This run uses the IHP SG13G2 PDK with a modified .lib file. The gates' delay, capacitance and power values were changed, so the results differ from those of the original IHP SG13G2. The other PDK files (.lef, .gds, wire RC) are unchanged.

**src/rtl/mac_stream_loader.sv**
```systemverilog
// Stream loader: fills the W/X BRAMs from a byte stream, kicks the MAC controller, returns the result.
// Optional WAIT_DONE watchdog enabled by defining MAC_LOADER_TIMEOUT_EN.
module mac_stream_loader #(
  parameter int unsigned DATA_WIDTH  = 8,
  parameter int unsigned DEPTH       = 8,
  parameter int unsigned ADDR_WIDTH  = 3,
  parameter int unsigned ACC_WIDTH   = 32,
  parameter int unsigned TIMEOUT_CYC = 255
) (
  input  logic                  clk_i,
  input  logic                  rst_i,
  input  logic                  s_valid_i,
  input  logic [DATA_WIDTH-1:0] s_data_i,
  output logic                  s_ready_o,
  output logic                  w_en_o,
  output logic                  w_we_o,
  output logic [ADDR_WIDTH-1:0] w_addr_o,
  output logic [DATA_WIDTH-1:0] w_din_o,
  output logic                  x_en_o,
  output logic                  x_we_o,
  output logic [ADDR_WIDTH-1:0] x_addr_o,
  output logic [DATA_WIDTH-1:0] x_din_o,
  output logic                  start_o,
  input  logic                  done_i,
  input  logic [ACC_WIDTH-1:0]  acc_i,
  output logic                  m_valid_o,
  output logic [ACC_WIDTH-1:0]  m_data_o,
  input  logic                  m_ready_i,
  output logic                  busy_o,
  output logic                  timeout_o
);

  typedef enum logic [2:0] {
    StLoadW, StLoadX, StDrain, StKick, StWaitDone, StResult
  } state_e;

  localparam logic [ADDR_WIDTH-1:0] LastIdx = ADDR_WIDTH'(DEPTH - 1);
  localparam int unsigned TmoW = $clog2(TIMEOUT_CYC + 1);
  localparam logic [TmoW-1:0] TmoLast = TmoW'(TIMEOUT_CYC - 1);
`ifdef MAC_LOADER_TIMEOUT_EN
  localparam bit TmoEn = 1'b1;
`else
  localparam bit TmoEn = 1'b0;
`endif

  state_e                state_q, state_d;
  logic [ADDR_WIDTH-1:0] cnt_q, cnt_d;
  logic                  w_wr_q, w_wr_d, x_wr_q, x_wr_d;
  logic [ADDR_WIDTH-1:0] wr_addr_q, wr_addr_d;
  logic [DATA_WIDTH-1:0] wr_data_q, wr_data_d;
  logic                  m_valid_q, m_valid_d;
  logic [ACC_WIDTH-1:0]  m_data_q, m_data_d;
  logic [TmoW-1:0]       tmo_q, tmo_d;
  logic                  rdy;

  always_comb begin
    state_d   = state_q;
    cnt_d     = cnt_q;
    w_wr_d    = 1'b0;
    x_wr_d    = 1'b0;
    wr_addr_d = wr_addr_q;
    wr_data_d = wr_data_q;
    m_valid_d = m_valid_q;
    m_data_d  = m_data_q;
    tmo_d     = tmo_q;
    rdy       = 1'b0;
    start_o   = 1'b0;
    timeout_o = 1'b0;
    unique case (state_q)
      StLoadW, StLoadX: begin
        rdy = 1'b1;
        if (s_valid_i) begin
          w_wr_d    = (state_q == StLoadW);
          x_wr_d    = (state_q == StLoadX);
          wr_addr_d = cnt_q;
          wr_data_d = s_data_i;
          if (cnt_q == LastIdx) begin
            cnt_d   = '0;
            state_d = (state_q == StLoadW) ? StLoadX : StDrain;
          end else begin
            cnt_d = cnt_q + 1'b1;
          end
        end
      end
      StDrain: state_d = StKick;
      StKick: begin
        start_o = 1'b1;
        tmo_d   = '0;
        state_d = StWaitDone;
      end
      StWaitDone: begin
        // done_i on the expiry cycle wins over the watchdog
        if (done_i) begin
          m_data_d  = acc_i;
          m_valid_d = 1'b1;
          state_d   = StResult;
        end else if (TmoEn && tmo_q == TmoLast) begin
          timeout_o = 1'b1;
          state_d   = StLoadW;
        end else begin
          tmo_d = tmo_q + 1'b1;
        end
      end
      StResult: begin
        if (m_ready_i) begin
          m_valid_d = 1'b0;
          state_d   = StLoadW;
        end
      end
      default: state_d = StLoadW;
    endcase
  end

  always_ff @(posedge clk_i or posedge rst_i) begin
    if (rst_i) begin
      state_q   <= StLoadW;
      cnt_q     <= '0;
      w_wr_q    <= 1'b0;
      x_wr_q    <= 1'b0;
      wr_addr_q <= '0;
      wr_data_q <= '0;
      m_valid_q <= 1'b0;
      m_data_q  <= '0;
      tmo_q     <= '0;
    end else begin
      state_q   <= state_d;
      cnt_q     <= cnt_d;
      w_wr_q    <= w_wr_d;
      x_wr_q    <= x_wr_d;
      wr_addr_q <= wr_addr_d;
      wr_data_q <= wr_data_d;
      m_valid_q <= m_valid_d;
      m_data_q  <= m_data_d;
      tmo_q     <= tmo_d;
    end
  end

  // Ready is masked during reset so every output reads 0 while rst_i is held.
  assign s_ready_o = rdy & ~rst_i;
  assign w_en_o    = w_wr_q;
  assign w_we_o    = w_wr_q;
  assign w_addr_o  = wr_addr_q;
  assign w_din_o   = wr_data_q;
  assign x_en_o    = x_wr_q;
  assign x_we_o    = x_wr_q;
  assign x_addr_o  = wr_addr_q;
  assign x_din_o   = wr_data_q;
  assign m_valid_o = m_valid_q;
  assign m_data_o  = m_data_q;
  assign busy_o    = !(state_q == StLoadW && cnt_q == '0);

endmodule
```
**config.mk**
```make
export PLATFORM = ihp-sg13g2
export DESIGN_NAME = mac_stream_loader
export DESIGN_NICKNAME = d
export VERILOG_FILES = /design/src/rtl/mac_stream_loader.sv
export SDC_FILE = /design/constraint.sdc
export NUM_CORES = 1
export LEC_CHECK = 0
export BUFFER_PORTS_ARGS = -buffer_cell sg13g2_buf_2
export CAP_MARGIN = 40
export CORE_MARGIN = 24
export CORE_UTILIZATION = 43
export DETAILED_ROUTE_END_ITERATION = 8
export LIB_FILES = /design/modified/sg13g2_stdcell_typ_1p20V_25C.lib
export PLACE_DENSITY_LB_ADDON = 0.15
export SETUP_SLACK_MARGIN = 0.4
export SLEW_MARGIN = 10
export SYNTH_ARGS = -nofsm -noshare
export SYNTH_HDL_FRONTEND = slang
export SYNTH_SLANG_ARGS = --single-unit
```
**constraint.sdc**
```tcl
create_clock -name clk_i -period 1.9 [get_ports clk_i]
set_input_delay 0.38 -clock clk_i [delete_from_list [all_inputs] [get_ports clk_i]]
set_output_delay 0.38 -clock clk_i [all_outputs]
set_load 0.1 [all_outputs]
```
**ihp-sg13g2_excerpts/config.mk**
```make
# Some lines of ihp-sg13g2/config.mk
# A value set with ?= is a default, which the design's own settings replace.
export DONT_USE_CELLS += \
sg13g2_lgcp_1 \
sg13g2_sighold \
sg13g2_slgcp_1 \
sg13g2_dfrbp_2
export IO_PLACER_V ?= Metal2
export IO_PLACER_H ?= Metal3
export MIN_ROUTING_LAYER    ?= Metal2
export MAX_ROUTING_LAYER    ?= Metal5
```
**ihp-sg13g2_excerpts/tech.lef**
```lef
# Some lines of ihp-sg13g2/lef/sg13g2_tech.lef
LAYER Metal1
  TYPE ROUTING ;
  DIRECTION HORIZONTAL ;
  PITCH 0.42 ;
  WIDTH 0.16 ;
END Metal1
LAYER Metal2
  TYPE ROUTING ;
  DIRECTION VERTICAL ;
  PITCH 0.48 ;
  WIDTH 0.20 ;
END Metal2
LAYER Metal3
  TYPE ROUTING ;
  DIRECTION HORIZONTAL ;
  PITCH 0.42 ;
  WIDTH 0.20 ;
END Metal3
LAYER Metal4
  TYPE ROUTING ;
  DIRECTION VERTICAL ;
  PITCH 0.48 ;
  WIDTH 0.20 ;
END Metal4
LAYER Metal5
  TYPE ROUTING ;
  DIRECTION HORIZONTAL ;
  PITCH 0.42 ;
  WIDTH 0.20 ;
END Metal5
# Some lines of ihp-sg13g2/lef/sg13g2_stdcell.lef
SITE CoreSite
  CLASS CORE ;
  SIZE 0.48 BY 3.78 ;
END CoreSite
```
**ihp-sg13g2_excerpts/setRC.tcl**
```tcl
# Some lines of ihp-sg13g2/setRC.tcl
# Resistance in kohm and capacitance in pF, per um of wire. Final timing uses extracted values instead.
set_layer_rc -layer Metal2 -resistance 2.53519E-03 -capacitance 1.69121E-04
set_layer_rc -layer Metal3 -resistance 1.54329E-03 -capacitance 1.82832E-04
set_layer_rc -layer Metal4 -resistance 6.31424E-04 -capacitance 1.66454E-04
set_layer_rc -layer Metal5 -resistance 6.84051E-04 -capacitance 8.57431E-05
set_wire_rc -signal -resistance 2.07259E-03 -capacitance 1.73072E-04
set_wire_rc -clock -resistance 2.48603E-03 -capacitance 1.44812E-04
```
**ihp-sg13g2_excerpts/modified/cells.lib**
```liberty
/* Modified .lib (not the original IHP SG13G2 values) */
/* Excerpt of the modified library that the flow read. It holds, for a selection of cell families,
   the type with the most total area after synthesis. It also covers part of the worst setup path
   after synthesis. Delay tables are given for some arcs of that path, cut to the rows and columns
   near its slews and loads. The other tables are samples, cut to their first index points.
   Everything else is left out. */
/* /design/modified/sg13g2_stdcell_typ_1p20V_25C.lib (modified) */
library (sg13g2_stdcell_typ_1p20V_25C) {
  delay_model : table_lookup;
  capacitive_load_unit (1,pf);
  leakage_power_unit : "1pW";
  time_unit : "1ns";
  voltage_unit : "1V";
  nom_voltage : 1.2;
  power_lut_template (POWER_7x7ds1) {
    variable_1 : input_transition_time;
    variable_2 : total_output_net_capacitance;
  }
  lu_table_template (TIMING_DELAY_7x7ds1) {
    variable_1 : input_net_transition;
    variable_2 : total_output_net_capacitance;
  }
  power_lut_template (passive_POWER_7x1ds1) {
    variable_1 : input_transition_time;
  }
  cell (sg13g2_a221oi_1) {
    area : 14.5152;
    cell_leakage_power : 127.863;
    pin (Y) {
      direction : "output";
      function : "!((A1*A2)+(B1*B2)+C1)";
      max_capacitance : 0.3;
      timing () {
        related_pin : "A1";
        timing_sense : negative_unate;
        timing_type : combinational;
        cell_rise (TIMING_DELAY_7x7ds1) {
          index_1 ("0.0186, 0.0966");
          index_2 ("0.001, 0.0234, 0.039");
          values ( \
            "0.150574, 0.433364, 0.627339", \
            "0.190543, 0.476298, 0.670755" \
          );
        }
      }
    }
    pin (A1) {
      direction : "input";
      capacitance : 0.00311488;
      rise_capacitance : 0.00308831;
      fall_capacitance : 0.00314144;
    }
    pin (A2) {
      direction : "input";
      capacitance : 0.00315259;
      rise_capacitance : 0.0032033;
      fall_capacitance : 0.0031019;
    }
    pin (B1) {
      direction : "input";
      capacitance : 0.00307076;
      rise_capacitance : 0.00306202;
      fall_capacitance : 0.00307949;
    }
    pin (B2) {
      direction : "input";
      capacitance : 0.00317162;
      rise_capacitance : 0.00323951;
      fall_capacitance : 0.00310374;
    }
    pin (C1) {
      direction : "input";
      capacitance : 0.0029987;
      rise_capacitance : 0.00308004;
      fall_capacitance : 0.00291735;
    }
  }
  cell (sg13g2_and3_1) {
    area : 12.7008;
    cell_leakage_power : 158.395;
    pin (X) {
      direction : "output";
      function : "(A*B*C)";
      max_capacitance : 0.3;
      timing () {
        related_pin : "A";
        timing_sense : positive_unate;
        timing_type : combinational;
        cell_rise (TIMING_DELAY_7x7ds1) {
          index_1 ("0.0186, 0.0966");
          index_2 ("0.001, 0.0234, 0.039");
          values ( \
            "0.116871, 0.21516, 0.272312", \
            "0.15821, 0.257163, 0.31469" \
          );
        }
      }
    }
    pin (A) {
      direction : "input";
      capacitance : 0.001775;
      rise_capacitance : 0.00177002;
      fall_capacitance : 0.00177998;
    }
    pin (B) {
      direction : "input";
      capacitance : 0.00176009;
      rise_capacitance : 0.00178957;
      fall_capacitance : 0.0017306;
    }
    pin (C) {
      direction : "input";
      capacitance : 0.00176574;
      rise_capacitance : 0.00180363;
      fall_capacitance : 0.00172784;
    }
  }
  cell (sg13g2_buf_16) {
    area : 45.36;
    cell_leakage_power : 1468.51;
    pin (X) {
      direction : "output";
      function : "A";
      max_capacitance : 4.8;
      internal_power () {
        related_pin : "A";
        rise_power (POWER_7x7ds1) {
          index_1 ("0.0186, 0.0966, 0.174");
          index_2 ("0.001, 0.3744, 0.624");
          values ( \
            "0.0498083, 0.0554284, 0.055803", \
            "0.0490251, 0.0529259, 0.0542205", \
            "0.0498229, 0.052071, 0.0524585" \
          );
        }
      }
    }
    pin (A) {
      direction : "input";
      capacitance : 0.0117644;
      rise_capacitance : 0.0119617;
      fall_capacitance : 0.0115672;
    }
  }
  cell (sg13g2_buf_8) {
    area : 23.5872;
    pin (X) {
      direction : "output";
      function : "A";
      max_capacitance : 2.4;
      timing () {
        related_pin : "A";
        timing_sense : positive_unate;
        timing_type : combinational;
        cell_rise (TIMING_DELAY_7x7ds1) {
          index_1 ("0.0186, 0.0966");
          index_2 ("0.001, 0.1872");
          values ( \
            "0.0569878, 0.131285", \
            "0.0955521, 0.171049" \
          );
        }
      }
    }
    pin (A) {
      direction : "input";
      capacitance : 0.00591039;
      rise_capacitance : 0.00600911;
      fall_capacitance : 0.00581168;
    }
  }
  cell (sg13g2_dfrbpq_1) {
    area : 48.9888;
    cell_leakage_power : 418.623;
    pin (Q) {
      direction : "output";
      function : "IQ";
      max_capacitance : 0.3;
      timing () {
        related_pin : "CLK";
        timing_sense : non_unate;
        timing_type : rising_edge;
        cell_rise (TIMING_DELAY_7x7ds1) {
          index_1 ("0.0186, 0.0966, 0.174");
          index_2 ("0.001, 0.0234");
          values ( \
            "0.19539, 0.276945", \
            "0.242354, 0.324627", \
            "0.27444, 0.356563" \
          );
        }
      }
    }
    pin (CLK) {
      direction : "input";
      capacitance : 0.00232653;
      rise_capacitance : 0.00249425;
      fall_capacitance : 0.00213085;
      internal_power () {
        rise_power (passive_POWER_7x1ds1) {
          index_1 ("0.0186, 0.0966, 0.174");
          values ( \
            "0.010384, 0.0100209, 0.0100457" \
          );
        }
      }
    }
    pin (D) {
      direction : "input";
      capacitance : 0.00119248;
      rise_capacitance : 0.00118401;
      fall_capacitance : 0.00120096;
    }
    pin (RESET_B) {
      direction : "input";
      capacitance : 0.00427279;
      rise_capacitance : 0.00428114;
      fall_capacitance : 0.00426584;
    }
    ff (IQ,IQN) {
      clear : "RESET_B'";
      clocked_on : "CLK";
      next_state : "D";
    }
  }
  cell (sg13g2_inv_1) {
    area : 5.4432;
    cell_leakage_power : 78.754;
    pin (Y) {
      direction : "output";
      function : "!(A)";
      max_capacitance : 0.3;
      timing () {
        related_pin : "A";
        timing_sense : negative_unate;
        timing_type : combinational;
        cell_fall (TIMING_DELAY_7x7ds1) {
          index_1 ("0.0186, 0.0966");
          index_2 ("0.001, 0.0234");
          values ( \
            "0.0353932, 0.128424", \
            "0.0706379, 0.209773" \
          );
        }
      }
    }
    pin (A) {
      direction : "input";
      capacitance : 0.00249468;
      rise_capacitance : 0.0025397;
      fall_capacitance : 0.00244967;
    }
  }
  cell (sg13g2_mux2_1) {
    area : 18.144;
    cell_leakage_power : 443.41;
    pin (X) {
      direction : "output";
      function : "(!S*A0)+(S*A1)";
      max_capacitance : 0.3;
      timing () {
        related_pin : "A0";
        timing_sense : positive_unate;
        timing_type : combinational;
        cell_rise (TIMING_DELAY_7x7ds1) {
          index_1 ("0.0186, 0.0966");
          index_2 ("0.001, 0.0234");
          values ( \
            "0.0800954, 0.151691", \
            "0.1161, 0.188033" \
          );
        }
      }
      internal_power () {
        related_pin : "S";
        rise_power (POWER_7x7ds1) {
          index_1 ("0.0186, 0.0966, 0.174");
          index_2 ("0.001, 0.0234, 0.039");
          values ( \
            "0.00744295, 0.00775504, 0.00777759", \
            "0.00736805, 0.00766432, 0.00771221", \
            "0.00734247, 0.00758068, 0.00763119" \
          );
        }
      }
    }
    pin (A0) {
      direction : "input";
      capacitance : 0.00222444;
      rise_capacitance : 0.00225841;
      fall_capacitance : 0.00219046;
    }
    pin (A1) {
      direction : "input";
      capacitance : 0.00230769;
      rise_capacitance : 0.00234152;
      fall_capacitance : 0.00227386;
    }
    pin (S) {
      direction : "input";
      capacitance : 0.00404025;
      rise_capacitance : 0.00407727;
      fall_capacitance : 0.00400322;
    }
  }
  cell (sg13g2_nand3_1) {
    area : 9.072;
    cell_leakage_power : 153.445;
    pin (Y) {
      direction : "output";
      function : "!(A*B*C)";
      max_capacitance : 0.3;
      timing () {
        related_pin : "A";
        timing_sense : negative_unate;
        timing_type : combinational;
        cell_rise (TIMING_DELAY_7x7ds1) {
          index_1 ("0.0186, 0.0966, 0.174");
          index_2 ("0.001, 0.0234");
          values ( \
            "0.0340727, 0.118885", \
            "0.0655613, 0.176049", \
            "0.0811865, 0.221476" \
          );
        }
      }
    }
    pin (A) {
      direction : "input";
      capacitance : 0.00282217;
      rise_capacitance : 0.00285743;
      fall_capacitance : 0.00278692;
    }
    pin (B) {
      direction : "input";
      capacitance : 0.0029493;
      rise_capacitance : 0.00305261;
      fall_capacitance : 0.00284599;
    }
    pin (C) {
      direction : "input";
      capacitance : 0.00291959;
      rise_capacitance : 0.00303825;
      fall_capacitance : 0.00280093;
    }
  }
  cell (sg13g2_nor3_1) {
    area : 9.072;
    cell_leakage_power : 78.9198;
    pin (Y) {
      direction : "output";
      function : "!(A+B+C)";
      max_capacitance : 0.3;
      timing () {
        related_pin : "B";
        timing_sense : negative_unate;
        timing_type : combinational;
        cell_rise (TIMING_DELAY_7x7ds1) {
          index_1 ("0.0186, 0.0966");
          index_2 ("0.0648, 0.108");
          values ( \
            "0.802823, 1.28199", \
            "0.840689, 1.32071" \
          );
        }
      }
    }
    pin (A) {
      direction : "input";
      capacitance : 0.00273999;
      rise_capacitance : 0.00270282;
      fall_capacitance : 0.00277716;
    }
    pin (B) {
      direction : "input";
      capacitance : 0.00275026;
      rise_capacitance : 0.00274151;
      fall_capacitance : 0.00275901;
    }
    pin (C) {
      direction : "input";
      capacitance : 0.00263787;
      rise_capacitance : 0.00270832;
      fall_capacitance : 0.00256742;
    }
  }
  cell (sg13g2_o21ai_1) {
    area : 9.072;
    cell_leakage_power : 111.443;
    pin (Y) {
      direction : "output";
      function : "!((A1+A2)*B1)";
      max_capacitance : 0.3;
      timing () {
        related_pin : "A1";
        timing_sense : negative_unate;
        timing_type : combinational;
        cell_rise (TIMING_DELAY_7x7ds1) {
          index_1 ("0.0186, 0.0966, 0.174");
          index_2 ("0.001, 0.0234, 0.039");
          values ( \
            "0.111625, 0.373457, 0.552743", \
            "0.159232, 0.427573, 0.607332", \
            "0.190186, 0.473888, 0.654304" \
          );
        }
      }
    }
    pin (A1) {
      direction : "input";
      capacitance : 0.00232637;
      rise_capacitance : 0.00239028;
      fall_capacitance : 0.00226245;
    }
    pin (A2) {
      direction : "input";
      capacitance : 0.00230501;
      rise_capacitance : 0.002434;
      fall_capacitance : 0.00217603;
    }
    pin (B1) {
      direction : "input";
      capacitance : 0.00221464;
      rise_capacitance : 0.00227674;
      fall_capacitance : 0.00215255;
    }
  }
  cell (sg13g2_or2_1) {
    area : 9.072;
    cell_leakage_power : 135.576;
    pin (X) {
      direction : "output";
      function : "(A+B)";
      max_capacitance : 0.3;
      timing () {
        related_pin : "B";
        timing_sense : positive_unate;
        timing_type : combinational;
        cell_rise (TIMING_DELAY_7x7ds1) {
          index_1 ("1.263, 2.5074");
          index_2 ("0.001, 0.0234");
          values ( \
            "0.331537, 0.465308", \
            "0.421138, 0.587953" \
          );
        }
      }
    }
    pin (A) {
      direction : "input";
      capacitance : 0.0021725;
      rise_capacitance : 0.00216418;
      fall_capacitance : 0.00218081;
    }
    pin (B) {
      direction : "input";
      capacitance : 0.00202147;
      rise_capacitance : 0.00206708;
      fall_capacitance : 0.00197584;
    }
  }
  cell (sg13g2_tielo) {
    area : 7.2576;
    cell_leakage_power : 68.8391;
    pin (L_LO) {
      direction : "output";
      function : "0";
    }
  }
  cell (sg13g2_xnor2_1) {
    area : 14.5152;
    cell_leakage_power : 183.081;
    pin (Y) {
      direction : "output";
      function : "!(A^B)";
      max_capacitance : 0.3;
      timing () {
        related_pin : "A";
        timing_sense : non_unate;
        timing_type : combinational;
        cell_rise (TIMING_DELAY_7x7ds1) {
          index_1 ("0.0186, 0.0966");
          index_2 ("0.001, 0.0234");
          values ( \
            "0.0587478, 0.201328", \
            "0.0884928, 0.23607" \
          );
        }
      }
    }
    pin (A) {
      direction : "input";
      capacitance : 0.00410391;
      rise_capacitance : 0.00412814;
      fall_capacitance : 0.00407968;
    }
    pin (B) {
      direction : "input";
      capacitance : 0.00371447;
      rise_capacitance : 0.00373002;
      fall_capacitance : 0.00369892;
    }
  }
}
```
The following results are with the modified .lib, not the original.
Use of the excerpt's cells after synthesis
Instances and area: dfrbpq_1 (number 52, total area 2547.4 µm²); mux2_1 (number 42, total area 762.0 µm²); buf_16 (number 3, total area 136.1 µm²); buf_8 (number 5, total area 117.9 µm²); xnor2_1 (number 3, total area 43.5 µm²); a221oi_1 (number 2, total area 29.0 µm²); nand3_1 (number 3, total area 27.2 µm²); inv_1 (number 4, total area 21.8 µm²); nor3_1 (number 2, total area 18.1 µm²); o21ai_1 (number 2, total area 18.1 µm²); and3_1 (number 1, total area 12.7 µm²); or2_1 (number 1, total area 9.1 µm²); tielo (number 1, total area 7.3 µm²); types not in the excerpt (13) (number 32, total area 288.5 µm²); all cells (number 153, total area 4038.9 µm²).

Slew, load and delay along the worst setup path after synthesis
OpenSTA, ideal clock, no wires.

Kind: flip-flop to flip-flop. Launch clock arrival: 0.0000 ns.

Arc by arc: dfrbpq_1 (pins CLK -> Q, transitions rise -> rise, slew at the input 0.0000 ns, output load 0.0060 pF, arc delay 0.2024 ns, output arrival 0.2024 ns); buf_8 (pins A -> X, transitions rise -> rise, slew at the input 0.0455 ns, output load 0.0251 pF, arc delay 0.0800 ns, output arrival 0.2824 ns); inv_1 (pins A -> Y, transitions rise -> fall, slew at the input 0.0278 ns, output load 0.0101 pF, arc delay 0.0796 ns, output arrival 0.3620 ns); nor3_1 (pins B -> Y, transitions fall -> rise, slew at the input 0.0684 ns, output load 0.1021 pF, arc delay 1.2408 ns, output arrival 1.6028 ns); or2_1 (pins B -> X, transitions rise -> rise, slew at the input 1.6146 ns, output load 0.0012 pF, arc delay 0.3580 ns, output arrival 1.9608 ns).

Data arrival time: 1.9608 ns. Required time: 1.7284 ns. Slack: -0.2324 ns.

The following results are with the modified .lib, not the original.
==> metrics.md <==
| Metric | Value |
|---|---|
| Status | completed |
| Rows | 24 |
| Arrival @ worst endpoint | 1470 ps |
| Number of fillers in the final layout | 472 |
| GR Overflow Total | 0 |
| Wire per inst | 31.6 µm |
| Die H | 145 µm |
| Vias in the first global route | 1626 |
| Sequential share of power | 0.408 |
| # diodes | 0 |
| Combinational fraction of design power | 0.533 |
| NetSw | 2.80 mW |
| Starting Density | 0.461 |
| Crit path kind | reg -> reg |
| Slew @ Worst Pin | 239 ps |
| Non-filler cells, final | 265 |
| Fin. Hold Viols | 0 |
| Final wirelength | 8.38 mm |
| DIE AREA | 21000 µm² |
| CTS tree | built |
| Rel. slew slack | 0.905 |
| Startpoint Class | flip-flop |
| Vias per inst | 5.32 |
| Placed Instances | 252 |
| Slew Viols, Final | 0 |
| Pwr Total | 5.53 mW |
| HPWL Detailed | 6.96 mm |
| Routability cong. | 0.570 |
| Setup TNS | 0 ps |
| GRT Util Overall | 0.0549 |
| DRT iter0 DRCs | 71 |
| Clock buffer count from CTS | 9 |
| # DRC | 0 |
| DR vias | 1409 |
| Clock Latency Late Sink | 220 ps |
| Nets | 308 |
| Layout cell share with drive strength beyond 1 | 0.479 |
| Synth Area per Inst | 26.4 µm² |
| Critical path fanouts, max | 7 |
| Max-fanout violation count | 0 |
| Finish-stage setup viols | 0 |
| Synthesis warning total | 1 |
| Clock share of power | 0.058 |
| Netlist cell types | 26 |
| Die width | 145 µm |
| Initial antenna violation count | 0 |
| Pin count of the biggest net entering global routing | 9 |
| Top Ports | 108 |
| RSZ-0062 raised after global routing | true |
| Final Skew | 2.04 ps |
| I/O Buffers | 106 |
| DRT antenna net count | 0 |
| DRT Pass-1 Iters | 4 |
| Fin crit share | 0.736 |
| Well Taps | 0 |
| Synth Register Bits | 52 |
| Int Power | 2.72 mW |
| CP required | 1980 ps |
| Hold WC Path Type | in -> reg |
| Peak supply drop | 7.29 mV |
| Mapped Nets | 198 |
| Area of the multi-input gates | 1120 µm² |
| Post-synth design cell area | 4040 µm² |
| Final min period | 1400 ps |
| CP Capture Type | flip-flop |
| Longest Clk Path Bufs | 2 |
| CTS HTree Levels | 3 |
| PwrDens | 1120 nW/µm² |
| Sequential Area | 2550 µm² |
| Sinks on Clock Net | 52 |
| Clk pin slew, worst setup/hold paths | 50 ps |
| P_leak | 314 nW |
| First-pass GRT wire length | 12.3 mm |
| Fmax | 715 MHz |
| Core area | 8750 µm² |
| Sw frac | 0.507 |
| Root Buffer | buf_4 |
| Post-Synthesis Cells | 153 |
| Sequential share of the synthesized area | 0.631 |
| Max_cap viols | 0 |
| Layout Area Growth over Synthesis | 22.4% |
[routing by layer]
metal / vias up / global-route usage / wire length, µm
Metal1: 776 / - / -
Metal2: 633 / 0.141 / 4840
Metal3: 0 / 0.0852 / 3550
Metal4: 0 / 0 / 0
Metal5: - / 0 / 0
[sequential cells by signal, indices dropped and copies added, names as in the netlist]
signal and cells:
w_addr_o 3, x_en_o 1, state_q 3, m_data_o 32, w_en_o 1, cnt_q 3
m_valid_o 1, w_din_o 8
[area by class of cell]
cell class | count | share of cell area
flip-flops and latches | 52 | 0.516
multi-input cells | 73 | 0.226
repair buffers | 122 | 0.221
clock buffers | 9 | 0.0264
inverters | 4 | 0.00514
clock inverters | 4 | 0.00440
tie cells | 1 | 0.00147
[cells by family after synthesis]
group                     Yosys count  synth area share
buffers and inverters              27            0.0970
xor gates and xnor gates            3            0.0108
AOI/OAI and AO/OA                   6            0.0162
muxes                              43             0.194
DFF                                52             0.631
other                               1           0.00180
and+or+nand+nor                    21            0.0499
[synth_stat cells]
cell,count,share of area
nor2_2,1,0.0027
buf_8,5,0.029
nor2b_2,1,0.0031
inv_1,4,0.0054
nand2b_1,2,0.0045
mux2_2,1,0.0049
xnor2_1,3,0.011
mux2_1,42,0.19
nor3_1,2,0.0045
nand3_1,3,0.0067
nand2_2,1,0.0027
o21ai_1,2,0.0045
buf_1,14,0.025
nor2_1,2,0.0036
buf_4,1,0.0036
a221oi_1,2,0.0072
and3_1,1,0.0031
nand4_1,2,0.0054
or2_1,1,0.0022
dfrbpq_1,52,0.63
a21oi_1,2,0.0045
nand2_1,3,0.0054
nor4_1,1,0.0027
nand3b_1,1,0.0031
tielo,1,0.0018
buf_16,3,0.034
[timing repair]
item | in CTS | in global routing
hold buffers | 0 | 0
resized for setup | 1 | 6
setup buffers | 0 | 0
pin swaps | 0 | 0
setup endpoints to repair | 1 | 16
[worst max-delay path, stage by stage, from the launching register on]
cell	delay (ps)
dfrbpq_1	330
nor2b_2	220
and3_1	290
buf_1	210
mux2_1	200
[through the flow]
stage / setup slack, ps / hold slack (ps) / utilization / area [µm²]
6_report: 501 / 358 / 0.565 / 4940
5_1_grt: 402 / 331 / 0.565 / 4940
4_1_cts: 421 / 348 / 0.562 / 4920
3_5_place_dp: 465 / 359 / 0.544 / 4760
3_3_place_gp: 532 / 358 / 0.544 / 4760
2_1_floorplan: 402 / 334 / - / 4060
[worst paths after layout]
path	from	slack, ps	depth (start not counted)	endpoint
setup / recovery	state_q[2]	500	4	m_data_o[19]
hold / removal	s_data_i[4]	360	2	w_din_o[4]
setup reg to reg	state_q[2]	500	4	m_data_o[19]
hold reg to reg	m_data_o[24]	370	1	m_data_o[24]
max in group asynchronous	rst_i	900	4	m_data_o[14]
min in group asynchronous	rst_i	500	2	cnt_q[1]
[cell usage in the layout (no fill, tap or decap), types with 2 or more instances in the layout]
cell type and count:
a21oi_1 2, a221oi_1 2, buf_1 14, buf_2 106, buf_4 11, dfrbpq_1 51, inv_1 6, inv_2 2
mux2_1 42, nand2_1 3, nand2b_1 2, nand3_1 3, nand4_1 2, nor2_1 2, nor3_2 2, o21ai_1 2
xnor2_1 3
[power by group through the flow]
stage                     clock [mW]  combinational [mW]  sequential (mW)
after CTS                      0.338                2.97             2.26
after global routing           0.380                3.06             2.31
after global placement             0                2.96             2.28
after detailed placement           0                2.97             2.28
final                          0.323                2.95             2.26
after floorplan                    0                1.02             3.83
Note: power is estimated with default switching activity, not from simulation.
